$ cat config.mk
export PLATFORM = ihp-sg13g2
export DESIGN_NAME = imm_gen_pipe
export DESIGN_NICKNAME = d
export VERILOG_FILES = /design/src/rtl/rv_pkg.sv /design/src/rtl/imm_gen_pipe_stage.sv /design/src/rtl/imm_gen_pipe.sv
export SDC_FILE = /design/constraint.sdc
export NUM_CORES = 1
export LEC_CHECK = 0
export BUFFER_PORTS_ARGS = -buffer_cell sg13g2_buf_4
export CORE_ASPECT_RATIO = 1.1
export CORE_UTILIZATION = 45
export CTS_BUF_LIST = sg13g2_buf_4
export DETAILED_ROUTE_END_ITERATION = 16
export GPL_TIMING_DRIVEN = 0
export PLACE_DENSITY_LB_ADDON = 0.05
export SLEW_MARGIN = 20
export SYNTH_ARGS = -nofsm -noshare
export SYNTH_HDL_FRONTEND = slang
export SYNTH_SLANG_ARGS = --single-unit
$ cat constraint.sdc
create_clock -name clk -period 0.97 [get_ports clk]
set_input_delay 0.194 -clock clk [delete_from_list [all_inputs] [get_ports clk]]
set_output_delay 0.194 -clock clk [all_outputs]
set_load 0.005 [all_outputs]
$ cat src/rtl/rv_pkg.sv
// Shared RV immediate-format codes for the immediate generator.
package rv_pkg;

  localparam int IMM_SRC_W = 3;

  localparam logic [IMM_SRC_W-1:0] IMM_I     = 3'd0;
  localparam logic [IMM_SRC_W-1:0] IMM_S     = 3'd1;
  localparam logic [IMM_SRC_W-1:0] IMM_B     = 3'd2;
  localparam logic [IMM_SRC_W-1:0] IMM_U     = 3'd3;
  localparam logic [IMM_SRC_W-1:0] IMM_J     = 3'd4;
  localparam logic [IMM_SRC_W-1:0] IMM_SHAMT = 3'd5;

endpackage

$ cat src/rtl/imm_gen_pipe_stage.sv
// One valid/ready register slot; accepts whenever empty or draining this cycle.
module imm_gen_pipe_stage #(
  parameter int DW = 32
) (
  input  logic          clk,
  input  logic          rst,
  input  logic          up_valid,
  input  logic [DW-1:0] up_data,
  output logic          up_ready,
  output logic          valid,
  output logic [DW-1:0] data,
  input  logic          down_ready
);

  assign up_ready = ~valid | down_ready;

  always_ff @(posedge clk or posedge rst) begin
    if (rst) begin
      valid <= 1'b0;
      data  <= '0;
    end else if (up_ready) begin
      valid <= up_valid;
      if (up_valid) data <= up_data;
    end
  end

endmodule

$ cat src/rtl/imm_gen_pipe.sv
// Pipelined RV32I/RV64I immediate generator with STAGES valid/ready slots.
// Optional feature macro IMM_GEN_ERR_EN: adds imm_err flag for reserved imm_src codes.
module imm_gen_pipe
  import rv_pkg::*;
#(
  parameter int XLEN   = 32,
  parameter int STAGES = 1
) (
  input  logic                 clk,
  input  logic                 rst,
  input  logic                 in_valid,
  output logic                 in_ready,
  input  logic [31:0]          instr,
  input  logic [IMM_SRC_W-1:0] imm_src,
  output logic                 out_valid,
  input  logic                 out_ready,
  output logic [XLEN-1:0]      imm_ext
`ifdef IMM_GEN_ERR_EN
  ,
  output logic                 imm_err
`endif
);

  if (!(XLEN == 32 || XLEN == 64) || STAGES < 1 || STAGES > 3) begin : g_bad_param
    $fatal(1, "imm_gen_pipe: XLEN must be 32/64 and STAGES 1..3");
  end

`ifdef IMM_GEN_ERR_EN
  localparam int DW = XLEN + 1;
`else
  localparam int DW = XLEN;
`endif

  function automatic logic [XLEN-1:0] decode(input logic [31:0] i,
                                             input logic [IMM_SRC_W-1:0] s);
    logic [XLEN-1:0] v;
    v = '0;
    case (s)
      IMM_I:     v = XLEN'($signed(i[31:20]));
      IMM_S:     v = XLEN'($signed({i[31:25], i[11:7]}));
      IMM_B:     v = XLEN'($signed({i[31], i[7], i[30:25], i[11:8], 1'b0}));
      IMM_U:     v = XLEN'($signed({i[31:12], 12'b0}));
      IMM_J:     v = XLEN'($signed({i[31], i[19:12], i[20], i[30:21], 1'b0}));
      IMM_SHAMT: v = (XLEN == 64) ? XLEN'(i[25:20]) : XLEN'(i[24:20]);
      default:   v = '0;
    endcase
    return v;
  endfunction

  logic [DW-1:0]     dec_data;
  logic [STAGES-1:0] slot_valid;
  logic [STAGES-1:0] slot_ready;
  logic [DW-1:0]     slot_data [STAGES];

`ifdef IMM_GEN_ERR_EN
  assign dec_data = {(imm_src > IMM_SHAMT), decode(instr, imm_src)};
  assign imm_err  = slot_data[STAGES-1][XLEN];
`else
  assign dec_data = decode(instr, imm_src);
`endif

  for (genvar k = 0; k < STAGES; k++) begin : g_slot
    logic          up_v;
    logic [DW-1:0] up_d;
    logic          dn_rdy;

    if (k == 0) begin : g_first
      assign up_v = in_valid;
      assign up_d = dec_data;
    end else begin : g_mid
      assign up_v = slot_valid[k-1];
      assign up_d = slot_data[k-1];
    end

    // Readiness ripples back from the output so bubbles collapse under stall.
    if (k == STAGES - 1) begin : g_last
      assign dn_rdy = out_ready;
    end else begin : g_inner
      assign dn_rdy = slot_ready[k+1];
    end

    imm_gen_pipe_stage #(.DW(DW)) u_stage (
      .clk        (clk),
      .rst        (rst),
      .up_valid   (up_v),
      .up_data    (up_d),
      .up_ready   (slot_ready[k]),
      .valid      (slot_valid[k]),
      .data       (slot_data[k]),
      .down_ready (dn_rdy)
    );
  end

  assign in_ready  = slot_ready[0];
  assign out_valid = slot_valid[STAGES-1];
  assign imm_ext   = slot_data[STAGES-1][XLEN-1:0];

endmodule

==> results by group, run 1 <==
Critical path
  • Top cell by count, worst path: buf_8
  • Buf/Inv on CP: 4
  • Crit-path slowest cell: dfrbpq_2
  • CP Data Arrival Time: 1.01 ns
  • Worst Setup SP: g_slot[0].u_stage.valid
  • Crit path required time: 1.05 ns
  • Stages on the worst setup path: 7
  • Delay-heaviest family, CP: buffers and inverters
  • Flop2flop setup slack: 0.05 ns
  • Crit path launch type: register
  • Crit-path cells: nand2b_1, nand2_2, buf_8, buf_8, buf_8, buf_8, a22oi_1
  • FF-to-FF path depth: 7
  • CP max stage delay: 0.20 ns
  • Reg-to-Reg End: g_slot[0].u_stage.data[18]
  • CP max FO: 8
  • Crit. End Element: register
  • Reg2reg start: g_slot[0].u_stage.valid
  • WS Path Type: reg -> reg
  • Crit path capture: g_slot[0].u_stage.data[18]

Die
  • I/O Pins: 73
  • Initial core utilization: 0.470
  • Die area: 0.0129 mm2
  • Core Area: 0.00591 mm2
  • Die Height: 117 um
  • Die Width: 110 um
  • Num rows: 21
  • Tapcell Cnt: 0

STA
  • Ratio of final minimum period to clock period: 0.953
  • Setup violations, final: 0
  • Final hold slack: 0.143 ns
  • Fin Setup TNS: 0 ns
  • Worst slew margin: 0.909
  • Worst slew pin tran: 0.229 ns
  • Clk_skew: 0.00792 ns
  • Period minus WS final: 0.924 ns
  • Pins over their fanout limit: 0
  • Final hold vios: 0
  • Final Max Tran Viols: 0
  • Max frequency: 1080 MHz

Synthesis
  • Synth cell types: 21
  • Cells after synthesis: 159
  • Seq/Total Area, Yosys: 0.583
  • Post-synth top area share: 0.583
  • Mean Syn Cell Area: 17.5 um2
  • Synthesized cell area: 0.00278 mm2
  • Area leader, netlist: dfrbpq_1
  • Top-count cell post-synth: dfrbpq_1
  • Yosys Warn Count: 1
  • Syn Nets: 198
  • Commonest cells in the netlist: dfrbpq_1, a22oi_1, inv_1
  • Synth area leaders: dfrbpq_1, a22oi_1, inv_1
  • Synth Flop Type: dfrbpq_1
  • FF+latch count, synth: 33

Global route
  • GR Util All Layers: 0.0733
  • Global-route wire length before repair: 10200 um
  • Initial antenna violation count: 0
  • Largest net degree at the start of global routing: 9
  • GR Overflow Total: 0
  • Vias in the first global route: 1548

Clock network
  • Clock Latency Late Sink: 0.22 ns
  • H-Tree Depth: 3
  • CTS tree: done
  • Clk root buf: buf_4
  • Total CTS buffers: 9
  • # hold bufs at CTS: 0
  • Sink Count: 33
  • Clk slew on worst S/H paths: 0.05 ns
  • Max Buffers Root-to-Sink: 2

Layout
  • Area Growth Syn to Fin: 47.5%
  • Ratio of cells with drive above 1 in the final layout: 0.357
  • Post-route design area: 0.00409 mm2
  • Fillers: 290
  • Final design utilization: 0.693
  • # nets final: 292
  • # diodes: 0

Power and ir drop
  • Power Internal: 2770 uW
  • Pwr/cell area: 830 mW/mm2
  • Sw Pwr: 629 uW
  • Peak supply drop: 0.00607 V
  • Sequential power share: 0.620
  • Switching share of power: 0.185
  • Clock Power Share: 0.205
  • Final Power: 3400 uW
  • Combinational fraction of design power: 0.175
  • Leakage: 0.145 uW

Drt
  • Vias: 1458
  • First-pass DRT Iterations: 4
  • DRC viols: 0
  • Iter 0 DRT Violations: 83
  • Post-route ant nets: 0
  • WL/cell: 25.3 um
  • Vias/cell: 5.65
  • Final WL: 6530 um

Placement
  • Port Buffers: 62
  • Placed Instance Area: 0.00379 mm2
  • Detailed Place HPWL: 5220 um
  • GPL Wtd Cong: 0.511

Status
  • Outcome: completed

Flow run
  • Max cap viols: 0

Hold path
  • Hold Crit Class: in -> reg
layer usage:
| metal | wire, um | global-route usage |
|---|---|---|
| Metal2 | 3390 | 0.190 |
| Metal3 | 2970 | 0.113 |
| Metal4 | 160 | 0 |
| Metal5 | 0 | 0 |
power groups by stage:
stage | sequential (uW) | combinational, uW | clock, uW
after floorplan | 2120 | 198 | 0
after global placement | 2120 | 539 | 0
after detailed placement | 2130 | 565 | 0
after CTS | 2110 | 584 | 721
after global routing | 2120 | 650 | 774
final | 2110 | 593 | 697
worst reg2reg max path, delay by kind of cell, from the launching register on:
family / cells / stage delay (ns)
AO/OA/AOI/OAI: 1 / 0.09
buffers and inverters: 4 / 0.34
flip-flops: 1 / 0.20
AND/OR/NAND/NOR: 2 / 0.16
flip-flops by register name, summed over array words and instances, names as in the netlist:
| signal | flops |
|---|---|
| g_slot.u_stage.data | 32 |
| g_slot.u_stage.valid | 1 |
cell families (layout without fill, tap and decap cells):
group,after synthesis,after routing,synth area share
flip-flops,33,33,0.583
multiplexers,2,2,0.0131
XOR/XNOR,2,2,0.0105
AO/OA/AOI/OAI,53,53,0.198
AND/OR/NAND/NOR,30,30,0.0857
buffers and inverters,39,138,0.111
cell usage in the layout (no fill, tap or decap), types with 2 or more instances in the layout:
master,netlist,final
nor2_1,3,2
buf_4,0,72
nor2b_1,3,2
xnor2_1,2,2
buf_1,4,16
buf_2,3,7
nand2_1,18,17
o21ai_1,7,7
a22oi_1,31,31
inv_1,29,35
nand2b_1,2,2
a21o_1,2,2
buf_8,2,6
a21oi_1,12,12
dfrbpq_1,33,32
metrics by stage:
step,std cells,worst slack [ns]
floorplan,159,0.0648
global placement,221,-0.0677
detailed placement,236,-0.377
CTS,254,0.0105
global route,258,-0.00848
finish,258,0.0459
cell type report:
type	count	area (um2)	share of cell area
plain buffers	10	178	0.0434
flip-flops and latches	33	1620	0.395
inverters	29	160	0.0390
repair buffers	83	1100	0.270
clock buffers	9	131	0.0319
clock inverters	7	38.1	0.00931
multi-input cells	87	865	0.211
worst min-delay path by stage:
stage	cells past startpoint	slack, ns	start	endpoint
2_1_floorplan	2	0.27	g_slot[0].u_stage.data[31]	g_slot[0].u_stage.data[31]
3_3_place_gp	2	0.27	g_slot[0].u_stage.data[1]	g_slot[0].u_stage.data[1]
3_5_place_dp	2	0.28	g_slot[0].u_stage.data[1]	g_slot[0].u_stage.data[1]
4_1_cts	3	0.13	instr[14]	g_slot[0].u_stage.data[14]
5_1_grt	3	0.12	instr[14]	g_slot[0].u_stage.data[14]
6_report	3	0.14	instr[16]	g_slot[0].u_stage.data[16]
what timing repair did:
| action | 4_1_cts | 5_1_grt |
|---|---|---|
| endpoints found under the hold margin | 0 | 0 |
| pin swaps | 1 | 2 |
| resized for setup | 10 | 10 |
| setup buffers | 2 | 4 |
| endpoints found under the setup margin | 29 | 24 |
No activity file was read; power rests on OpenSTA's default activity.
==> run 2, diff against run 1 <==
- CORE_UTILIZATION: 45 -> 53
- CTS_BUF_LIST: sg13g2_buf_4 -> sg13g2_buf_8
- clock period: 0.97 -> 1.1 ns (I/O delays scaled with it)
==> results by group, run 2 (synthesized netlist as in run 1, its figures left out) <==
Layout
  • Reg area: 0.00162 mm2 (-0.11%)
  • Most flop-heavy register: g_slot.u_stage.data
  • Fillers: 182 (-37%)
  • Area Growth Syn to Fin: 47.2%
  • # nets final: 288 (-1.4%)
  • # diodes: 0 (unchanged)
  • Most common cell after layout, fill and taps aside: buf_4
  • Post-route design area: 0.00409 mm2 (-0.18%)
  • Largest register FFs: 32 (unchanged)
  • Most frequent cells in the layout: buf_4, inv_1, dfrbpq_1
  • Area of the multi-input gates: 860 um2 (-0.63%)
  • Ratio of cells with drive above 1 in the final layout: 0.331 (-0.0259)
  • Final design utilization: 0.829 (+0.136)
  • Biggest regs: g_slot.u_stage.data x32, g_slot.u_stage.valid x1

Drt
  • Vias: 1483 (+1.7%)
  • DRC viols: 0 (unchanged)
  • Vias/cell: 5.84 (+3.3%)
  • First-pass DRT Iterations: 4 (unchanged)
  • Post-route ant nets: 0 (unchanged)
  • Final WL: 6710 um (+2.8%)
  • Iter 0 DRT Violations: 88 (+6.0%)
  • WL/cell: 26.4 um (+4.5%)

Critical path
  • Reg-to-Reg End: g_slot[0].u_stage.data[12]
  • Stages on the worst setup path: 8 (+1)
  • Crit-path cells: buf_8, buf_1, a21o_1, nand2_1, nand2_1, buf_1, buf_1, a22oi_1
  • Worst Setup SP: imm_src[2]
  • CP Data Arrival Time: 1.08 ns (+0.07 ns)
  • Crit path required time: 1.14 ns (+0.09 ns)
  • Crit path launch type: input pin
  • CP max stage delay: 0.17 ns (-0.03 ns)
  • Buf/Inv on CP: 4 (unchanged)
  • WS Path Type: in -> reg
  • Delay-heaviest family, CP: buffers and inverters
  • CP max FO: 8 (unchanged)
  • Crit. End Element: register
  • FF-to-FF path depth: 7 (unchanged)
  • Flop2flop setup slack: 0.09 ns (+0.04 ns)
  • Reg2reg start: g_slot[0].u_stage.valid
  • Crit path capture: g_slot[0].u_stage.data[21]
  • Crit-path slowest cell: buf_1
  • Top cell by count, worst path: buf_1

Power and ir drop
  • Final Power: 3350 uW (-1.4%)
  • Combinational fraction of design power: 0.153 (-0.022)
  • Clock Power Share: 0.290 (+0.085)
  • Pwr/cell area: 819 mW/mm2 (-1.3%)
  • Switching share of power: 0.185 (-0.000280)
  • Power Internal: 2730 uW (-1.4%)
  • Peak supply drop: 0.00956 V (+57%)
  • Sequential power share: 0.557 (-0.063)
  • Leakage: 0.0927 uW (-36%)
  • Sw Pwr: 619 uW (-1.6%)

Placement
  • Detailed Place HPWL: 5270 um (+1.0%)
  • GPL Wtd Cong: 0.504 (-1.4%)
  • Port Buffers: 62 (unchanged)
  • Placed Instance Area: 0.00378 mm2 (about the same)

STA
  • RSZ-0062 raised after global routing: no
  • Clk_skew: 0.00366 ns (-0.00425 ns)
  • Worst slew pin tran: 0.343 ns (+0.114 ns)
  • Max frequency: 955 MHz
  • Final hold vios: 0 (unchanged)
  • Final Max Tran Viols: 0 (unchanged)
  • Pins over their fanout limit: 0 (unchanged)
  • Ratio of final minimum period to clock period: 0.952
  • Worst slew margin: 0.863 (-0.0454)
  • Setup violations, final: 0 (unchanged)
  • Period minus WS final: 1.05 ns

Clock network
  • Sink Count: 33 (unchanged)
  • Total CTS buffers: 9 (unchanged)
  • CTS tree: done
  • # hold bufs at CTS: 0 (unchanged)
  • Clock Latency Late Sink: 0.17 ns (-0.05 ns)
  • Clk slew on worst S/H paths: 0.03 ns (-0.02 ns)
  • Clk root buf: buf_8
  • H-Tree Depth: 3 (unchanged)
  • Max Buffers Root-to-Sink: 2 (unchanged)

Hold path
  • Worst hold stages: 3 (unchanged)
  • Hold Crit Class: in -> reg

Global route
  • Initial antenna violation count: 0 (unchanged)
  • Largest net degree at the start of global routing: 9 (unchanged)
  • Global-route wire length before repair: 10500 um (+2.6%)
  • GR Overflow Total: 0 (unchanged)
  • GR Util All Layers: 0.0856 (+0.0123)
  • Vias in the first global route: 1524 (-1.6%)

Die
  • Tapcell Cnt: 0 (unchanged)
  • Core Area: 0.00493 mm2 (-17%)
  • Die Height: 111 um (-5.5%)
  • Die area: 0.0115 mm2 (-11%)
  • I/O Pins: 73 (unchanged)
  • Die Width: 104 um (-5.4%)
  • Num rows: 19 (-9.5%)
  • Initial core utilization: 0.563 (+0.0931)

Status
  • Outcome: completed

Flow run
  • Max cap viols: 0 (unchanged)
run 2: worst min path at each step:
stage / from / end / slack (ns)
after floorplan: g_slot[0].u_stage.data[31] / g_slot[0].u_stage.data[31] / 0.27
after global placement: g_slot[0].u_stage.data[1] / g_slot[0].u_stage.data[1] / 0.27
after detailed placement: g_slot[0].u_stage.data[4] / g_slot[0].u_stage.data[4] / 0.28
after CTS: instr[14] / g_slot[0].u_stage.data[14] / 0.21
after global routing: instr[18] / g_slot[0].u_stage.data[18] / 0.21
final: instr[18] / g_slot[0].u_stage.data[18] / 0.22
run 2: repair_timing:
action,CTS,global route
setup endpoints to repair,14,20
pin swaps,0,1
gates resized for setup,4,5
setup buffers,1,1
run 2: power by group through the flow:
stage / registers (uW) / clock network, uW / logic (uW)
global route: 1880 / 1040 / 558
floorplan: 1870 / 0 / 175
CTS: 1860 / 985 / 508
global placement: 1870 / 0 / 473
detailed placement: 1870 / 0 / 500
finish: 1860 / 972 / 512
run 2: final cells by class:
class,count,share of cell area
clock buffer,9,0.0520
timing repair buffer,79,0.258
sequential,33,0.396
buffer,10,0.0364
multi-input combinational,87,0.210
inverter,29,0.0386
clock inverter,7,0.00933
run 2: metal layers:
metal / wire length (um) / track usage / share of wire
Metal3: 2970 / 0.131 / 0.44
Metal5: 0 / 0 / 0
Metal2: 3540 / 0.221 / 0.53
Metal4: 201 / 0.00253 / 0.030
run 2: worst reg2reg max path, stage delays in order, from the launching register on:
cell	delay, ns
dfrbpq_1	0.20
nand2b_1	0.09
nand2_2	0.07
buf_2	0.11
buf_8	0.09
buf_2	0.09
buf_4	0.12
a22oi_1	0.09
run 2: through the flow:
step / TNS [ns] / cells / setup slack [ns] / hold WS, ns
2_1_floorplan: 0 / 159 / 0.100 / 0.270
3_3_place_gp: -4.32 / 221 / -0.133 / 0.275
3_5_place_dp: -3.82 / 236 / -0.271 / 0.283
4_1_cts: 0 / 253 / 0.0232 / 0.211
5_1_grt: 0 / 254 / 0.0000909 / 0.208
6_report: 0 / 254 / 0.0524 / 0.221
==> run 3, diff against run 2 <==
- CORE_UTILIZATION: 53 -> 49
- clock period: 1.1 -> 1 ns (I/O delays scaled with it)
==> results by group, run 3 (synthesized netlist as in run 1, its figures left out) <==
Placement
  • Port Buffers: 62 (unchanged)
  • Placement Setup Slack: -0.369 ns (-0.0977 ns)
  • GPL Wtd Cong: 0.533 (+5.8%)
  • Detailed Place HPWL: 5350 um (+1.5%)

Drt
  • Final WL: 6610 um (-1.5%)
  • Vias/cell: 5.59 (-4.3%)
  • First-pass DRT Iterations: 4 (unchanged)
  • DRC viols: 0 (unchanged)
  • Vias: 1442 (-2.8%)
  • WL/cell: 25.6 um (-3.0%)
  • Iter 0 DRT Violations: 92 (+4.5%)
  • Post-route ant nets: 0 (unchanged)

Power and ir drop
  • Combinational fraction of design power: 0.157 (+0.004)
  • Peak supply drop: 0.00959 V (+0.36%)
  • Leakage: 0.116 uW (+26%)
  • Clock Power Share: 0.288 (-0.002)
  • Power Internal: 3020 uW (+11%)
  • Switching share of power: 0.183 (-0.00212)
  • Sequential power share: 0.556 (about the same)
  • Pwr/cell area: 886 mW/mm2 (+8.1%)
  • Sw Pwr: 675 uW (+9.1%)

Layout
  • Most frequent cells in the layout: buf_4, inv_1, dfrbpq_1
  • Largest register FFs: 32 (unchanged)
  • Most common cell after layout, fill and taps aside: buf_4
  • Area Growth Syn to Fin: 50.3%
  • Biggest regs: g_slot.u_stage.data x32, g_slot.u_stage.valid x1
  • Final design utilization: 0.777 (-0.0522)
  • Fillers: 220 (+21%)
  • Ratio of cells with drive above 1 in the final layout: 0.349 (+0.0181)
  • Most flop-heavy register: g_slot.u_stage.data
  • # nets final: 292 (+1.4%)
  • # diodes: 0 (unchanged)

Global route
  • GR Overflow Total: 0 (unchanged)
  • Global-route wire length before repair: 10300 um (-1.6%)
  • Vias in the first global route: 1569 (+3.0%)
  • GR Util All Layers: 0.0804 (-0.00522)
  • Initial antenna violation count: 0 (unchanged)
  • Largest net degree at the start of global routing: 9 (unchanged)

STA
  • Worst slew margin: 0.897 (+0.0338)
  • Setup WS post-layout: 0.0395 ns (-0.0128 ns)
  • Max frequency: 1040 MHz
  • Final hold slack: 0.199 ns (-0.0219 ns)
  • Clk_skew: 0.00372 ns (+0.0000554 ns)
  • Setup violations, final: 0 (unchanged)
  • Period minus WS final: 0.960 ns
  • Final hold vios: 0 (unchanged)
  • Ratio of final minimum period to clock period: 0.960
  • Pins over their fanout limit: 0 (unchanged)
  • Fin Setup TNS: 0 ns (unchanged)
  • Final Max Tran Viols: 0 (unchanged)
  • Worst slew pin tran: 0.258 ns (-0.0847 ns)

Die
  • Tapcell Cnt: 0 (unchanged)
  • Core Area: 0.00537 mm2 (+8.9%)
  • I/O Pins: 73 (unchanged)
  • Initial core utilization: 0.517 (-0.0462)
  • Die Height: 114 um (+2.7%)
  • Die area: 0.0122 mm2 (+5.5%)
  • Num rows: 20 (+1)
  • Die Width: 107 um (+2.7%)

Critical path
  • Crit-path slowest cell: a21o_1
  • Reg2reg start: g_slot[0].u_stage.valid
  • CP max FO: 8 (unchanged)
  • FF-to-FF path depth: 7 (unchanged)
  • CP max stage delay: 0.16 ns (about the same)
  • Crit path capture: g_slot[0].u_stage.data[22]
  • WS Path Type: in -> reg
  • Reg-to-Reg End: g_slot[0].u_stage.data[16]
  • CP Data Arrival Time: 1.00 ns (-0.08 ns)
  • Flop2flop setup slack: 0.08 ns (about the same)
  • Crit path launch type: input pin
  • Worst Setup SP: imm_src[2]
  • Crit path required time: 1.04 ns (-0.10 ns)
  • Crit. End Element: register
  • Crit-path cells: buf_8, buf_1, a21o_1, nand2_1, nand2_1, buf_1, buf_2, a22oi_1

Flow run
  • Max cap viols: 0 (unchanged)

Clock network
  • Total CTS buffers: 9 (unchanged)
  • Clk root buf: buf_8
  • Clock Latency Late Sink: 0.17 ns (about the same)
  • Clk slew on worst S/H paths: 0.03 ns (about the same)
  • # hold bufs at CTS: 0 (unchanged)
  • H-Tree Depth: 3 (unchanged)
  • Max Buffers Root-to-Sink: 2 (unchanged)
  • Sink Count: 33 (unchanged)
  • CTS tree: done

Status
  • Outcome: completed

Hold path
  • Hold Crit Class: in -> reg
## run 3: area by class of cell
type                            instances  area [um2]  share of cell area
Timing Repair Buffer                   83        1100               0.264
Buffer                                 10         178              0.0426
Clock inverter                          7        38.1             0.00913
Inverter                               29         158              0.0378
Sequential cell                        33        1620               0.388
Clock buffer                            9         212              0.0509
Multi-Input combinational cell         87         864               0.207
## run 3: power groups by stage
stage          sequential, uW  combinational (uW)  clock, uW
2_1_floorplan            2050                 192          0
3_3_place_gp             2060                 520          0
3_5_place_dp             2060                 552          0
4_1_cts                  2050                 567       1070
6_report                 2050                 578       1060
5_1_grt                  2070                 631       1140
## run 3: how the worst min path moves through the flow
stage | startpoint | to | slack (ns) | cells past startpoint
final | instr[18] | g_slot[0].u_stage.data[18] | 0.20 | 3
after global routing | instr[18] | g_slot[0].u_stage.data[18] | 0.19 | 3
after CTS | instr[18] | g_slot[0].u_stage.data[18] | 0.19 | 3
after detailed placement | g_slot[0].u_stage.data[3] | g_slot[0].u_stage.data[3] | 0.28 | 2
after global placement | g_slot[0].u_stage.data[3] | g_slot[0].u_stage.data[3] | 0.27 | 2
after floorplan | g_slot[0].u_stage.data[31] | g_slot[0].u_stage.data[31] | 0.27 | 2
## run 3: stage by stage
stage | instances | area [um2] | power [uW]
2_1_floorplan | 159 | 2780 | 2250
6_report | 258 | 4170 | 3690
3_5_place_dp | 236 | 3780 | 2610
5_1_grt | 258 | 4170 | 3840
3_3_place_gp | 221 | 3680 | 2580
4_1_cts | 256 | 4100 | 3690
## run 3: repair_timing
item / in CTS / in global routing
setup buffers: 4 / 3
gates cloned: 0 / 0
setup endpoints to repair: 28 / 29
gates resized for setup: 9 / 10
pin swaps: 1 / 1
hold endpoints to repair: 0 / 0
## run 3: worst max-delay path: cells and delay by family
kind	cells	cell delay, ns
AND/OR/NAND/NOR	2	0.10
AO/OA/AOI/OAI	2	0.24
buffers and inverters	4	0.45
## run 3: per-layer routing
| layer | vias to the layer above | routed length, um | global-route usage |
|---|---|---|---|
| Metal1 | 760 | - | - |
| Metal2 | 659 | 3500 | 0.207 |
| Metal3 | 23 | 2970 | 0.124 |
| Metal4 | 0 | 143 | 0 |
| Metal5 | - | 0 | 0 |
